**src/rtl/fp_add_sub_pipe.sv**
```systemverilog
// fp_add_sub_pipe: three-stage pipelined floating-point adder/subtractor.
// Truncating arithmetic, subnormal operands flushed to zero, Inf/NaN operands and
// exponent overflow reported through exception with a zero result.
module fp_add_sub_pipe #(
  parameter int unsigned EXP_W = 8,
  parameter int unsigned MAN_W = 23,
  localparam int unsigned W = 1 + EXP_W + MAN_W
) (
  input  logic         clk,
  input  logic         reset,
  input  logic         in_valid,
  output logic         in_ready,
  input  logic         op,
  input  logic [W-1:0] a,
  input  logic [W-1:0] b,
  output logic         out_valid,
  input  logic         out_ready,
  output logic [W-1:0] res,
  output logic         exception
);

  // Mantissa datapath: carry bit, hidden bit, stored fraction.
  localparam int unsigned DpW = MAN_W + 2;
  localparam int unsigned ShW = $clog2(DpW);
  // Exponent math needs headroom for the carry increment and a negative underflow.
  localparam int unsigned ExW = EXP_W + 2;
  localparam logic [EXP_W-1:0] ExpMax = '1;

  logic advance;

  // Stage 1 signals.
  logic             sign_a, sign_b, zero_a, zero_b, inf_any, a_larger;
  logic [EXP_W-1:0] exp_a, exp_b, exp_l, exp_s, exp_diff;
  logic [MAN_W-1:0] man_a, man_b;
  logic [DpW-1:0]   mant_l, mant_s, mant_s_al;

  logic             s1_valid_q, s1_sign_q, s1_sub_q, s1_inf_q;
  logic [EXP_W-1:0] s1_exp_q;
  logic [DpW-1:0]   s1_mant_l_q, s1_mant_s_q;

  // Stage 2 signals.
  logic [DpW-1:0]   sum_d;
  logic             s2_valid_q, s2_sign_q, s2_inf_q;
  logic [EXP_W-1:0] s2_exp_q;
  logic [DpW-1:0]   s2_sum_q;

  // Stage 3 signals.
  logic [ShW-1:0]   lz;
  logic [ExW-1:0]   exp_n;
  logic [DpW-1:0]   man_n;
  logic [W-1:0]     res_d;
  logic             exc_d;
  logic             out_valid_q, exc_q;
  logic [W-1:0]     res_q;

  // Global stall: the whole pipe moves only when the output slot can drain.
  assign advance  = !out_valid_q || out_ready;
  assign in_ready = advance;

  // Unpack, fold op into b's sign, order by magnitude and align the smaller operand.
  always_comb begin
    sign_a   = a[W-1];
    sign_b   = b[W-1] ^ op;
    exp_a    = a[W-2 -: EXP_W];
    exp_b    = b[W-2 -: EXP_W];
    zero_a   = (exp_a == '0);
    zero_b   = (exp_b == '0);
    inf_any  = (exp_a == ExpMax) || (exp_b == ExpMax);
    man_a    = zero_a ? '0 : a[MAN_W-1:0];
    man_b    = zero_b ? '0 : b[MAN_W-1:0];
    a_larger = ({exp_a, man_a} >= {exp_b, man_b});
    if (a_larger) begin
      exp_l  = exp_a;
      exp_s  = exp_b;
      mant_l = {1'b0, ~zero_a, man_a};
      mant_s = {1'b0, ~zero_b, man_b};
    end else begin
      exp_l  = exp_b;
      exp_s  = exp_a;
      mant_l = {1'b0, ~zero_b, man_b};
      mant_s = {1'b0, ~zero_a, man_a};
    end
    exp_diff  = exp_l - exp_s;
    mant_s_al = (32'(exp_diff) >= DpW) ? '0 : (mant_s >> exp_diff);
  end

  // Stage 1 register: ordered, aligned operand pair.
  always_ff @(posedge clk) begin
    if (reset) begin
      s1_valid_q  <= 1'b0;
      s1_sign_q   <= 1'b0;
      s1_sub_q    <= 1'b0;
      s1_inf_q    <= 1'b0;
      s1_exp_q    <= '0;
      s1_mant_l_q <= '0;
      s1_mant_s_q <= '0;
    end else if (advance) begin
      s1_valid_q  <= in_valid;
      s1_sign_q   <= a_larger ? sign_a : sign_b;
      s1_sub_q    <= sign_a ^ sign_b;
      s1_inf_q    <= inf_any;
      s1_exp_q    <= exp_l;
      s1_mant_l_q <= mant_l;
      s1_mant_s_q <= mant_s_al;
    end
  end

  // Larger magnitude is first, so the difference never goes negative.
  assign sum_d = s1_sub_q ? (s1_mant_l_q - s1_mant_s_q) : (s1_mant_l_q + s1_mant_s_q);

  // Stage 2 register: raw mantissa sum with the larger operand's exponent and sign.
  always_ff @(posedge clk) begin
    if (reset) begin
      s2_valid_q <= 1'b0;
      s2_sign_q  <= 1'b0;
      s2_inf_q   <= 1'b0;
      s2_exp_q   <= '0;
      s2_sum_q   <= '0;
    end else if (advance) begin
      s2_valid_q <= s1_valid_q;
      s2_sign_q  <= s1_sign_q;
      s2_inf_q   <= s1_inf_q;
      s2_exp_q   <= s1_exp_q;
      s2_sum_q   <= sum_d;
    end
  end

  // Normalise, range-check the exponent and pack the result word.
  always_comb begin
    lz = '0;
    // Highest set bit below the carry position wins.
    for (int i = 0; i < DpW - 1; i++) begin
      if (s2_sum_q[i]) lz = ShW'(DpW - 2 - i);
    end
    if (s2_sum_q[DpW-1]) begin
      man_n = s2_sum_q >> 1;
      exp_n = ExW'(s2_exp_q) + ExW'(1'b1);
    end else begin
      man_n = s2_sum_q << lz;
      exp_n = ExW'(s2_exp_q) - ExW'(lz);
    end
    res_d = '0;
    exc_d = 1'b0;
    if (s2_inf_q) begin
      exc_d = 1'b1;
    end else if (s2_sum_q == '0) begin
      exc_d = 1'b0;
    end else if (!exp_n[ExW-1] && (exp_n >= ExW'(ExpMax))) begin
      exc_d = 1'b1;
    end else if (exp_n[ExW-1] || (exp_n == '0)) begin
      exc_d = 1'b0;
    end else begin
      res_d = {s2_sign_q, exp_n[EXP_W-1:0], man_n[MAN_W-1:0]};
    end
  end

  // Output register: holds steady while downstream stalls.
  always_ff @(posedge clk) begin
    if (reset) begin
      out_valid_q <= 1'b0;
      res_q       <= '0;
      exc_q       <= 1'b0;
    end else if (advance) begin
      out_valid_q <= s2_valid_q;
      res_q       <= res_d;
      exc_q       <= exc_d;
    end
  end

  assign out_valid = out_valid_q;
  assign res       = res_q;
  assign exception = exc_q;

endmodule

```
**config.mk**
```make
export PLATFORM = asap7
export DESIGN_NAME = fp_add_sub_pipe
export DESIGN_NICKNAME = d
export VERILOG_FILES = /design/src/rtl/fp_add_sub_pipe.sv
export SDC_FILE = /design/constraint.sdc
export NUM_CORES = 1
export LEC_CHECK = 0
export BUFFER_PORTS_ARGS = -buffer_cell BUFx2_ASAP7_75t_R
export CORE_MARGIN = 1
export CORE_UTILIZATION = 67
export CORNER = BC
export DETAILED_ROUTE_END_ITERATION = 10
export PLACE_DENSITY = 0.89
export SYNTH_ARGS = -nofsm -noshare
export SYNTH_HDL_FRONTEND = slang
export SYNTH_SLANG_ARGS = --single-unit
```
**constraint.sdc**
```tcl
# times in ps, capacitances in fF
create_clock -name clk -period 1740 [get_ports clk]
set_clock_uncertainty 20 [all_clocks]
set_input_delay 87 -clock clk [delete_from_list [all_inputs] [get_ports clk]]
set_output_delay 87 -clock clk [all_outputs]
set_load 2 [all_outputs]
```
==> run summary, run 1 <==
The flow ran to the end, and the final reports show no timing, DRC or antenna violations. At the later pin of the worst-skew pair, clock insertion delay measures 64 ps. Counting stages on the worst path, the most repeated cell is OA211x2_ASAP7_75t_R.

The effective utilization at floorplan came out at 68.06%. The slowest stage of the critical path belongs to the cell INVx1_ASAP7_75t_R. The dominant synthesized flop cell is DFFHQNx1_ASAP7_75t_R. The via-per-instance ratio works out to 8.962. In this run the mean area of a mapped cell was 0.1183 sq um. Clock-pin slew was measured on the worst setup and hold paths at 14 ps.

The number of levels in the clock H-tree is 4, and the setup slack at placement is 983.0 ps. For this run, the top clock speed supported by timing is 1297 MHz. The final clock period utilization by the worst path came out at 44.32%. The tools report the data required time of the critical path as 1779 ps.

The post-route netlist has 39.78% of its cells at a drive strength greater than 1. In the routed design, unresolved DRC markers number 0. For the via count of the first global-routing pass, the log shows 13630. The longest individual stage delay on the worst path was 107 ps; the total track usage was 14.83%. Most common cell in the synthesized netlist: INVx1_ASAP7_75t_R. Traced cell by cell, the critical path runs through AND2x2 -> OA211x2 -> OA211x2 -> OA211x2 -> OA211x2 -> OAI21x1 -> AND3x1 -> INVx1 -> FAx1 -> MAJx2 -> MAJx2 -> XNOR2x2 -> AO21x1 -> XOR2x2 -> OR4x1 -> OR4x1 -> AOI221x1 -> AOI211x1 -> AO32x1.

The first-pass iteration count of the detailed router was 7; the power density normalized to cell area was 5379 nW/um^2. The commonest cells after synthesis are INVx1_ASAP7_75t_R, DFFHQNx1_ASAP7_75t_R, BUFx2_ASAP7_75t_R, AO21x1_ASAP7_75t_R, OA211x2_ASAP7_75t_R. The worst max-slew margin expressed relative to the limit was 39.87%. The total CTS buffers is 17. From synthesis to final layout, the design area changed by 4.451%.

In this run the static leakage power is 126.9 nW. Synthesis produced a netlist whose cell count is 1623. Of all nets on the critical path, the largest fanout is 28.

The number of port buffers came out at 103. For the antenna diode count, the log shows 0. Setup repair after global routing left no endpoint under its margin. The average routed wire per standard cell is 2.580 um. The number of hold buffers added after CTS was 0. The post-CTS setup-driven buffer insertion count is 0.

The logs give 811 ps for the arrival time at the worst endpoint and 6991 um for the first-pass GRT wire length. Setup violations remaining at the end of the flow were counted as 0. The initialized floorplan defines 62 standard-cell rows. Final worst-path setup slack: 968.8 ps. After the last flow step, the layout net total stands at 1689. After routing, the total negative slack on setup checks comes to 0 ps. After synthesis the netlist holds a flip-flop and latch count of 130.

Max-cap violations in this run came to 0. The tools report the total number of vias as 15670. The tools report the startpoint class of the critical path as a flip-flop. After legalization and detailed placement, the total HPWL measured 3439 um.

The proportion of register bits with asynchronous set or reset after synthesis is 0%. The total area inside the core boundary comes to 282.0 sq um. For this run, the register share of the synthesized area comes to 19.75%. The total count of hold-check failures in the final report was 0; the routability-driven placement congestion ratio was 0.6487. 104 I/O pins were placed. Ranked by total cell area, the synthesized netlist is headed by DFFHQNx1_ASAP7_75t_R, OA211x2_ASAP7_75t_R, AO21x1_ASAP7_75t_R. Master cell of the clock root buffer: BUFx4_ASAP7_75t_R. The count of different cell masters after synthesis was 48.

Entering global routing, the biggest net connects 111 pins. After detailed routing, the total wire length is 4510 um. The final critical-path required period was 771.2 ps. The count of nets left with antenna violations once routing finished came out at 0. The tools report the number of nets in the synthesized netlist as 1701. In this run the worst hold path is classified as flip-flop to flip-flop.

The violation count after the first detailed-routing iteration came out at 498. TritonCTS built the clock tree. In this run the horizontal extent of the chip is 18.93 um. The total standard cell area after synthesis is 192.0 sq um, and the maximum count of clock buffers along a single path is 2. The area share of the largest cell type after synthesis came out at 19.75%. For the pin with the worst max-slew slack, the measured transition is 192.4 ps.

The setup path with the least slack is of type flip-flop to flip-flop. The final-report max-slew violation count was 0; the post-cts gate resize count was 0. Number of buffers and inverters on the critical path: 1. The library cell with the largest summed area after synthesis is DFFHQNx1_ASAP7_75t_R. Measured along the y axis, the die boundary spans 18.93 um. The kind of cell with the highest combined delay along the critical path is compound AO/OA/AOI/OAI gates.

After global routing the overflow that remains totals 0. The die covers 358.2 sq um. The number of sinks on the clock net was 130. The kind of end point of the critical path was a flip-flop.

The tools report the total number of yosys warnings as 1. IR analysis of the VDD net gives a maximum drop of 2.316 mV.
-- flip-flops by register name (all words and copies together), names as in the netlist, 8 cells and up --
register / count
res: 32
s2_sum_q: 25
s1_mant_l_q: 24
s1_mant_s_q: 24
s1_exp_q: 8
s2_exp_q: 8
-- cell families after synthesis --
family / Yosys count / share of synthesized area (%)
buffers and inverters: 273 / 8.697
AO/OA/AOI/OAI: 587 / 37.25
AND/OR/NAND/NOR: 518 / 24.89
adder cells (fa/ha/maj): 35 / 2.734
flip-flops: 130 / 19.75
XOR/XNOR: 80 / 6.684
-- cell usage in the layout (no fill, tap or decap), drive strengths merged, types with 9 or more instances in the layout --
master	instances
OA31	11
OR4	20
DFFHQN	130
INV	137
MAJ	26
NAND2	117
AOI22	10
AND4	32
FA	9
OAI21	47
AND5	11
AO31	9
OR2	37
AOI211	33
AO32	47
OA21	83
XNOR2	61
OR3	61
CKINVDC	9
OAI22	24
OA211	118
NOR3	9
AOI21	33
XOR2	19
AO21	121
AND2	114
NOR2	45
AO221	20
AND3	66
BUF	128
-- report_power, final --
group | total, W | internal, W | switching (W)
registers | 0.000189 | 0.000156 | 0.0000330
logic | 0.000752 | 0.000384 | 0.000367
clock network | 0.000138 | 0.0000766 | 0.0000612
-- layout make-up --
type                            instances  area [sq um]
Multi-Input combinational cell       1220         137.4
Clock buffer                           19         4.243
Timing Repair Buffer                  109         8.092
Tap cell                              124         3.616
Clock inverter                         13         3.397
Inverter                              133         5.832
Sequential cell                       130         37.91
Fill cell                            1341         81.53
-- through the flow --
stage	cells	hold slack [ps]	util (%)	area (sq um)	total power, W
floorplan	1623	14.53	-	192.0	0.0008703
detailed placement	1716	15.78	68.38	192.9	0.0009317
CTS	1748	16.27	71.09	200.5	0.001068
finish	1748	16.17	71.09	200.5	0.001079
global placement	1716	15.92	68.38	192.9	0.0009239
global route	1748	16.51	71.09	200.5	0.001103
-- layer usage --
layer | share of wire (%) | wire length (um) | vias up | track usage [%]
M7 | 0.089 | 4 | - | 0
M6 | 0.067 | 3 | 2 | 0
M5 | 2.4 | 107 | 4 | 3.146
M4 | 14 | 637 | 123 | 4.116
M3 | 51 | 2294 | 1360 | 31.67
M2 | 32 | 1462 | 8323 | 32.73
M1 | - | - | 5853 | -
-- path summary, 6_finish.rpt --
| kind | cells after the start | start | to | slack, ps |
|---|---|---|---|---|
| max reg2reg | 19 | s2_sum_q[0] | res[30] | 969 |
| min reg2reg | 1 | res[27] | res[27] | 16 |
| min | 1 | res[27] | res[27] | 16 |
| max | 19 | s2_sum_q[0] | res[30] | 969 |
Power figures use the tool's default switching activity.
==> run 2, diff against run 1 <==
- CORE_UTILIZATION: 67 -> 56
- PLACE_DENSITY: 0.89 -> 0.8
- clock period: 1740 -> 650 ps (I/O delays scaled with it)
==> run 2 against run 1 <==
The run now ends with negative setup slack unresolved. Utilization down 9.7 points. Power rose to 2.7 times the previous value. Cell area increased by 3.8%. Non-clock buffer count is 107 higher. Wire length grew 4.2%. Sequential power grew to 2.7 times the previous value. Sequential share of layout area shrank 0.68 points. Sequential cell count is the same. Die area grew 17%. Register-to-register slack worse by 970 ps. Via count rose by 2.2%. Combinational power grew to 2.7 times the previous value. Critical path type unchanged. Critical endpoint is now s2_sum_q[24]. Highest routed layer is now M6.
==> run summary, run 2 (synthesized netlist as in run 1, its figures left out) <==
The flow ran to the end, but the final reports show violations. The checks that failed: negative setup slack. The tree is rooted in a BUFx4_ASAP7_75t_R. Once placement completed, the tool counted placed cells totaling 1754.

The routed design has 4701 um of wire. Setup repair after global routing could not meet its margin everywhere. The final route contains 16000 vias. Final clock period utilization by the worst path: 100.5%. For the count of nets left with antenna violations after detail routing, the log shows 0. For this design, the slowest cell found on the critical path is DFFHQNx1_ASAP7_75t_R. The smallest clock period supported by the final layout is computed as 653.0 ps. Most used cell along the critical path: MAJx2_ASAP7_75t_R. For this design the static power due to leakage is 133.0 nW. The number of placement rows is 68, and the arrival time at the worst endpoint is 687 ps. The worst hold path passes through 4 cells. From left edge to right edge, the die measures 20.51 um.

The via count of the first global-routing pass is 14140. In this run the count of I/O pins placed on the die edge is 104. The number of remaining DRC errors was 0; the clock-pin transition on the worst setup and hold timing paths was 13 ps. STA classifies the critical path startpoint as a flip-flop.

The largest net degree at the start of global routing is 118. In this run the power density over the cells is 14000 nW/um^2. The first detailed-routing pass took 4 iterations. The tools report the final-report max-slew violation count as 0.

The library cell used most frequently in the layout, excluding fill and tap cells, is BUFx2_ASAP7_75t_R. Final worst-path setup slack: -2.958 ps. The maximum count of clock buffers along a single path was 2; the setup slack at placement was -6.038 ps.

Endpoint of the lowest-slack register-to-register path: s2_sum_q[24]. On the worst path, the slowest cell contributes a delay of 42 ps. The worst setup path is captured at a flip-flop. The tools report the setup-violating endpoint count in the final report as 1.

After global routing the overflow that remains totals 0. The run gives 64 ps as the clock latency on the worst-skew pair. Timing would allow up to 1531 MHz. The first-pass GRT wire length was 7256 um.

The class of the most critical setup path was flip-flop to flip-flop. Along the worst path, the maximum fanout reaches 3. The tools report the source of the worst register-to-register timing path as s1_mant_s_q[0]. The number of buffers and inverters on the critical path was 4.

The tool flagged a number of max-cap violations equal to 0. In this run the worst hold path is classified as input port to flip-flop. In the final design database the tool counted 1796 nets. The register-to-register setup slack is -3 ps.

Average routed wire per standard cell: 2.518 um. The depth of the worst register-to-register path was 30. The path with the worst hold slack has its endpoint at s1_mant_l_q[7]. The slew at the pin closest to its max-slew limit came out at 259.3 ps.

The tools report the total count of hold-check failures in the final report as 0. The number of sinks on the clock net is 130. TritonCTS built the clock tree. Dominant delay contributor by cell family on the critical path: adder cells. The run gives 17 as the total CTS buffers.

The core region is 339.1 sq um. The total track usage was 13.39%; the worst hold slack was 1.153 ps. Leaving out fill and tap cells, the most frequent cells in the layout are BUFx2_ASAP7_75t_R, INVx1_ASAP7_75t_R, DFFHQNx1_ASAP7_75t_R, AO21x1_ASAP7_75t_R, OA211x2_ASAP7_75t_R. In this run the tightest slew margin relative to its limit is 18.98%.

The repair_antennas step left the layout with diodes totalling 0. The run gives 61.35% as the share of the core filled with cells in the final layout. Input and output buffers added on the ports amount to 103. Launch instance of the worst min-delay path: b[7].

At the end of routability-driven placement, the weighted congestion stood at 0.6111. The via-per-instance ratio is 8.571. Of the cells placed in the final design, the portion with a size suffix greater than 1 is 43.56%.

The run gives 5.406 mV as the peak supply drop. For the post-layout instance count excluding filler cells, the log shows 1867. The violation count after the first detailed-routing iteration is 457. The register with the most flip-flops in the layout has 32 of them. For this configuration, the core starts out at a cell density of 56.61%. The H-tree was split into 4 levels. The die extent in y was 20.51 um. Gates resized during post-CTS repair numbered 0.

The data required time of the critical path is 684 ps, and the die outline area is 420.8 sq um. Compared with the post-synthesis result, the final layout area differs by 8.370%. Detailed placement finished with a half-perimeter wire length of 3582 um.
run 2: final cells by class:
cell class              instances  area (sq um)
well taps                     136         3.966
fillers                      1729         131.0
clock buffers                  18         3.805
repair buffers                216         16.32
flip-flops and latches        130         37.91
clock inverters                14         2.712
multi-input cells            1220         137.4
inverters                     133         5.905
run 2: worst register-to-register path: cells and delay by family (launching register included):
family / cells / stage delay, ps
adder cells (fa/ha/maj): 16 / 331
AND/OR/NAND/NOR: 5 / 97
flip-flops: 1 / 42
AO/OA/AOI/OAI: 3 / 52
buffers and inverters: 4 / 58
XOR/XNOR: 2 / 44
run 2: timing repair:
item                                    in CTS  in global routing
endpoints found under the hold margin       48                  1
pin swaps                                    3                  3
endpoints found under the setup margin       1                  2
setup buffers                                1                  2
hold buffers                                77                  1
run 2: worst max-delay path by stage:
stage | depth (start not counted) | slack, ps | to | start
6_report | 30 | -3 | s2_sum_q[24] | s1_mant_s_q[0]
5_1_grt | 30 | -18 | s2_sum_q[24] | s1_mant_s_q[0]
4_1_cts | 30 | -4 | s2_sum_q[24] | s1_mant_s_q[0]
3_5_place_dp | 30 | -6 | s2_sum_q[24] | s1_mant_s_q[0]
3_3_place_gp | 30 | -2 | s2_sum_q[24] | s1_mant_s_q[0]
2_1_floorplan | 31 | -9 | s2_sum_q[24] | s1_sub_q
run 2: power breakdown:
part	internal [W]	switching [W]
combinational	0.00107	0.000989
clock	0.000186	0.000163
sequential	0.000417	0.0000884
run 2: routing by layer:
| layer | GRT usage (%) | routed length (um) | share of wire (%) |
|---|---|---|---|
| M7 | 0 | 0 | 0 |
| M6 | 0 | 3 | 0.064 |
| M5 | 2.491 | 92 | 2.0 |
| M4 | 4.196 | 582 | 12 |
| M3 | 28.74 | 2436 | 52 |
| M2 | 29.23 | 1586 | 34 |
run 2: metrics by stage:
step                      cell area [sq um]  setup TNS [ps]  power (W)
after global placement                195.6          -2.018   0.002504
after detailed placement              195.6          -6.038   0.002523
final                                 208.0          -2.958   0.002912
after global routing                  208.0          -29.20   0.002984
after CTS                             207.8          -3.874   0.002883
after floorplan                       192.2          -9.886   0.002332
==> run 3, diff against run 2 <==
==> constraint.sdc (replaced) <==
# times in ps, capacitances in fF
create_clock -name clk -period 650 [get_ports clk]
set_clock_uncertainty 20 [all_clocks]
set_input_delay 97.5 -clock clk [delete_from_list [all_inputs] [get_ports clk]]
set_output_delay 97.5 -clock clk [all_outputs]
set_load 2 [all_outputs]
==> run 3 against run 2 <==
The flow now finishes without violations. Critical path type unchanged. Hold slack improved by 14 ps. Sequential power about the same. Die area unchanged. Critical endpoint unchanged. Clock power increased by 2%. Global-route usage decreased by 0.27 points.
==> run summary, run 3 (synthesized netlist as in run 1, its figures left out) <==
For this design, the CTS-stage hold fixing added 0 buffers. The power density normalized to cell area was 14250 nW/um^2; the number of placed cells counting well taps was 1762. The tools report the top achievable clock speed as 1539 MHz. The floorplan step set the die height to 20.51 um. Number of instances on the worst hold path: 1.

The routability-driven placement congestion ratio was 0.6080; the layout overhead on the synthesized area was 6.312%. TritonCTS built the clock tree. The most used cell along the critical path was MAJx2_ASAP7_75t_R. The classification of the worst-slack hold path was flip-flop to flip-flop.

In this run the remaining antenna-violating nets after routing total 0. After floorplanning, the core was divided into 68 placement rows. On the critical path, the stage with the largest delay is an instance of DFFHQNx1_ASAP7_75t_R. The average routed wire per standard cell came out at 2.543 um. The count of fill cells added during filler insertion was 1758.

The run finished with clean final reports. The routed layout has 15440 vias. Entering global routing, the biggest net connects 77 pins.

Maximum fanout along the worst path: 3. The largest single stage delay on the critical path is 41 ps. In this run the register-to-register setup slack is 0.2 ps.

Setup repair after global routing could not meet its margin everywhere. For this design the top-level I/O count stands at 104. The HPWL after detailed placement is 3587 um. Global routing used 13.12% of the available tracks across all layers. The share of the core filled with cells in the final layout was 60.19%. The library cells used most frequently in the layout, excluding fill and tap cells, are INVx1_ASAP7_75t_R, DFFHQNx1_ASAP7_75t_R, AO21x1_ASAP7_75t_R, OA211x2_ASAP7_75t_R, NAND2x1_ASAP7_75t_R. The via-per-instance ratio was 8.591; the first-pass GRT wire length was 7065 um.

The register with the most flip-flops in the layout has 32 of them. The clock tree synthesis step divided the H-tree into 4 levels. The effective utilization at floorplan came out at 56.61%. Final clock period utilization by the worst path: 99.98%.

Data on the critical path is required at its endpoint by 684 ps. The peak supply drop was 6.702 mV. The count of buffers added on input and output ports is 103. The final critical-path required period came out at 649.8 ps. The run gives 130.7 nW as the static leakage.

Class of the most critical setup path: flip-flop to flip-flop. The share of post-route cells with drive strength above 1 is 41.24%, and the slew at the pin closest to its max-slew limit is 209.1 ps. Headroom to the max-slew limit came out at 34.64%.

0 antenna diodes ended up in the layout. After detailed routing, the number of remaining DRC violations is 0. For the max-capacitance violation count, the log shows 0. For the post-layout instance count excluding filler cells, the log shows 1797. Setup violations remaining at the end of the flow were counted as 0.

The logs give 0 ps for the final sum of negative setup slack and 683 ps for the arrival time at the worst endpoint. The worst setup path is launched from a flip-flop. Total count of hold-check failures in the final report: 0. The final-report max-slew violation count came out at 0. The violation count after the first detailed-routing iteration came out at 525.

The placeable core region is 339.1 sq um, and the clock-pin transition on the worst setup and hold timing paths is 16 ps. The clock latency on the worst-skew pair came out at 65 ps. Counting cells, the worst reg-to-reg path comes to 30. The tools report the total global routing overflow as 0.

After detailed routing, the total wire length is 4569 um. Kind of end point of the critical path: a flip-flop. The number of sinks on the clock net was 130; the number of nets in the final layout was 1726. The master cell of the clock root buffer was BUFx4_ASAP7_75t_R. The via count of the first global-routing pass was 13530; the total CTS buffers was 17. The floorplan step defined a die boundary enclosing 420.8 sq um. The tools report the first-pass iteration count of the detailed router as 4. The floorplan step set the die width to 20.51 um.

After layout, the design draws a total of 0.002908 W. The longest clock path from root to sink contains 2 buffers.
## run 3: cell types whose count changed in the layout (fill, tap and decap cells not counted), sizes merged
cell,change
BUF,-70
CKINVDC,+4
INV,-4
## run 3: final cells by class
cell class | instances | area, sq um | share of cell area, %
multi-input cells | 1220 | 137.5 | 67.36
flip-flops and latches | 130 | 37.91 | 18.58
repair buffers | 146 | 11.45 | 5.608
inverters | 133 | 5.919 | 2.901
well taps | 136 | 3.966 | 1.943
clock buffers | 18 | 3.805 | 1.865
clock inverters | 14 | 3.558 | 1.743
## run 3: worst max-delay path, delay by kind of cell (launching register included)
kind                       cells  cell delay (ps)
and+or+nand+nor                5               95
DFF                            1               41
buffers and inverters          4               56
xor gates and xnor gates       2               43
adders and majority gates     16              331
AOI/OAI and AO/OA              3               50
## run 3: through the flow
step | worst slack [ps] | hold WS, ps | area, sq um
after floorplan | -9.140 | 14.53 | 192.2
after global placement | 2.292 | 15.80 | 196.4
final | 0.1554 | 15.16 | 204.1
after CTS | -2.768 | 15.72 | 203.8
after detailed placement | -4.838 | 15.66 | 196.4
after global routing | -20.08 | 16.78 | 204.1
## run 3: repair_timing
item	4_1_cts	5_1_grt
pin swaps	3	1
gates resized for setup	0	2
setup buffers	1	2
setup endpoints to repair	1	2
## run 3: per-layer routing
metal  global-route usage (%)  wire length, um  up-vias
M7                          0                0        -
M6                          0                0        0
M1                          -                -     5927
M2                      29.88             1601     8400
M4                      3.378              551       76
M5                      2.109               80        0
M3                      27.91             2335     1035
## run 3: power by group
part	leakage [nW]	internal, W	switching (W)
combinational	104	0.00106	0.000985
sequential	21.0	0.000417	0.0000878
clock	5.21	0.000188	0.000169
## run 3: path summary, 6_finish.rpt
kind | startpoint | to
setup reg to reg | s1_mant_s_q[0] | s2_sum_q[24]
hold reg to reg | s2_valid_q | out_valid
hold / removal | s2_valid_q | out_valid
setup / recovery | s1_mant_s_q[0] | s2_sum_q[24]
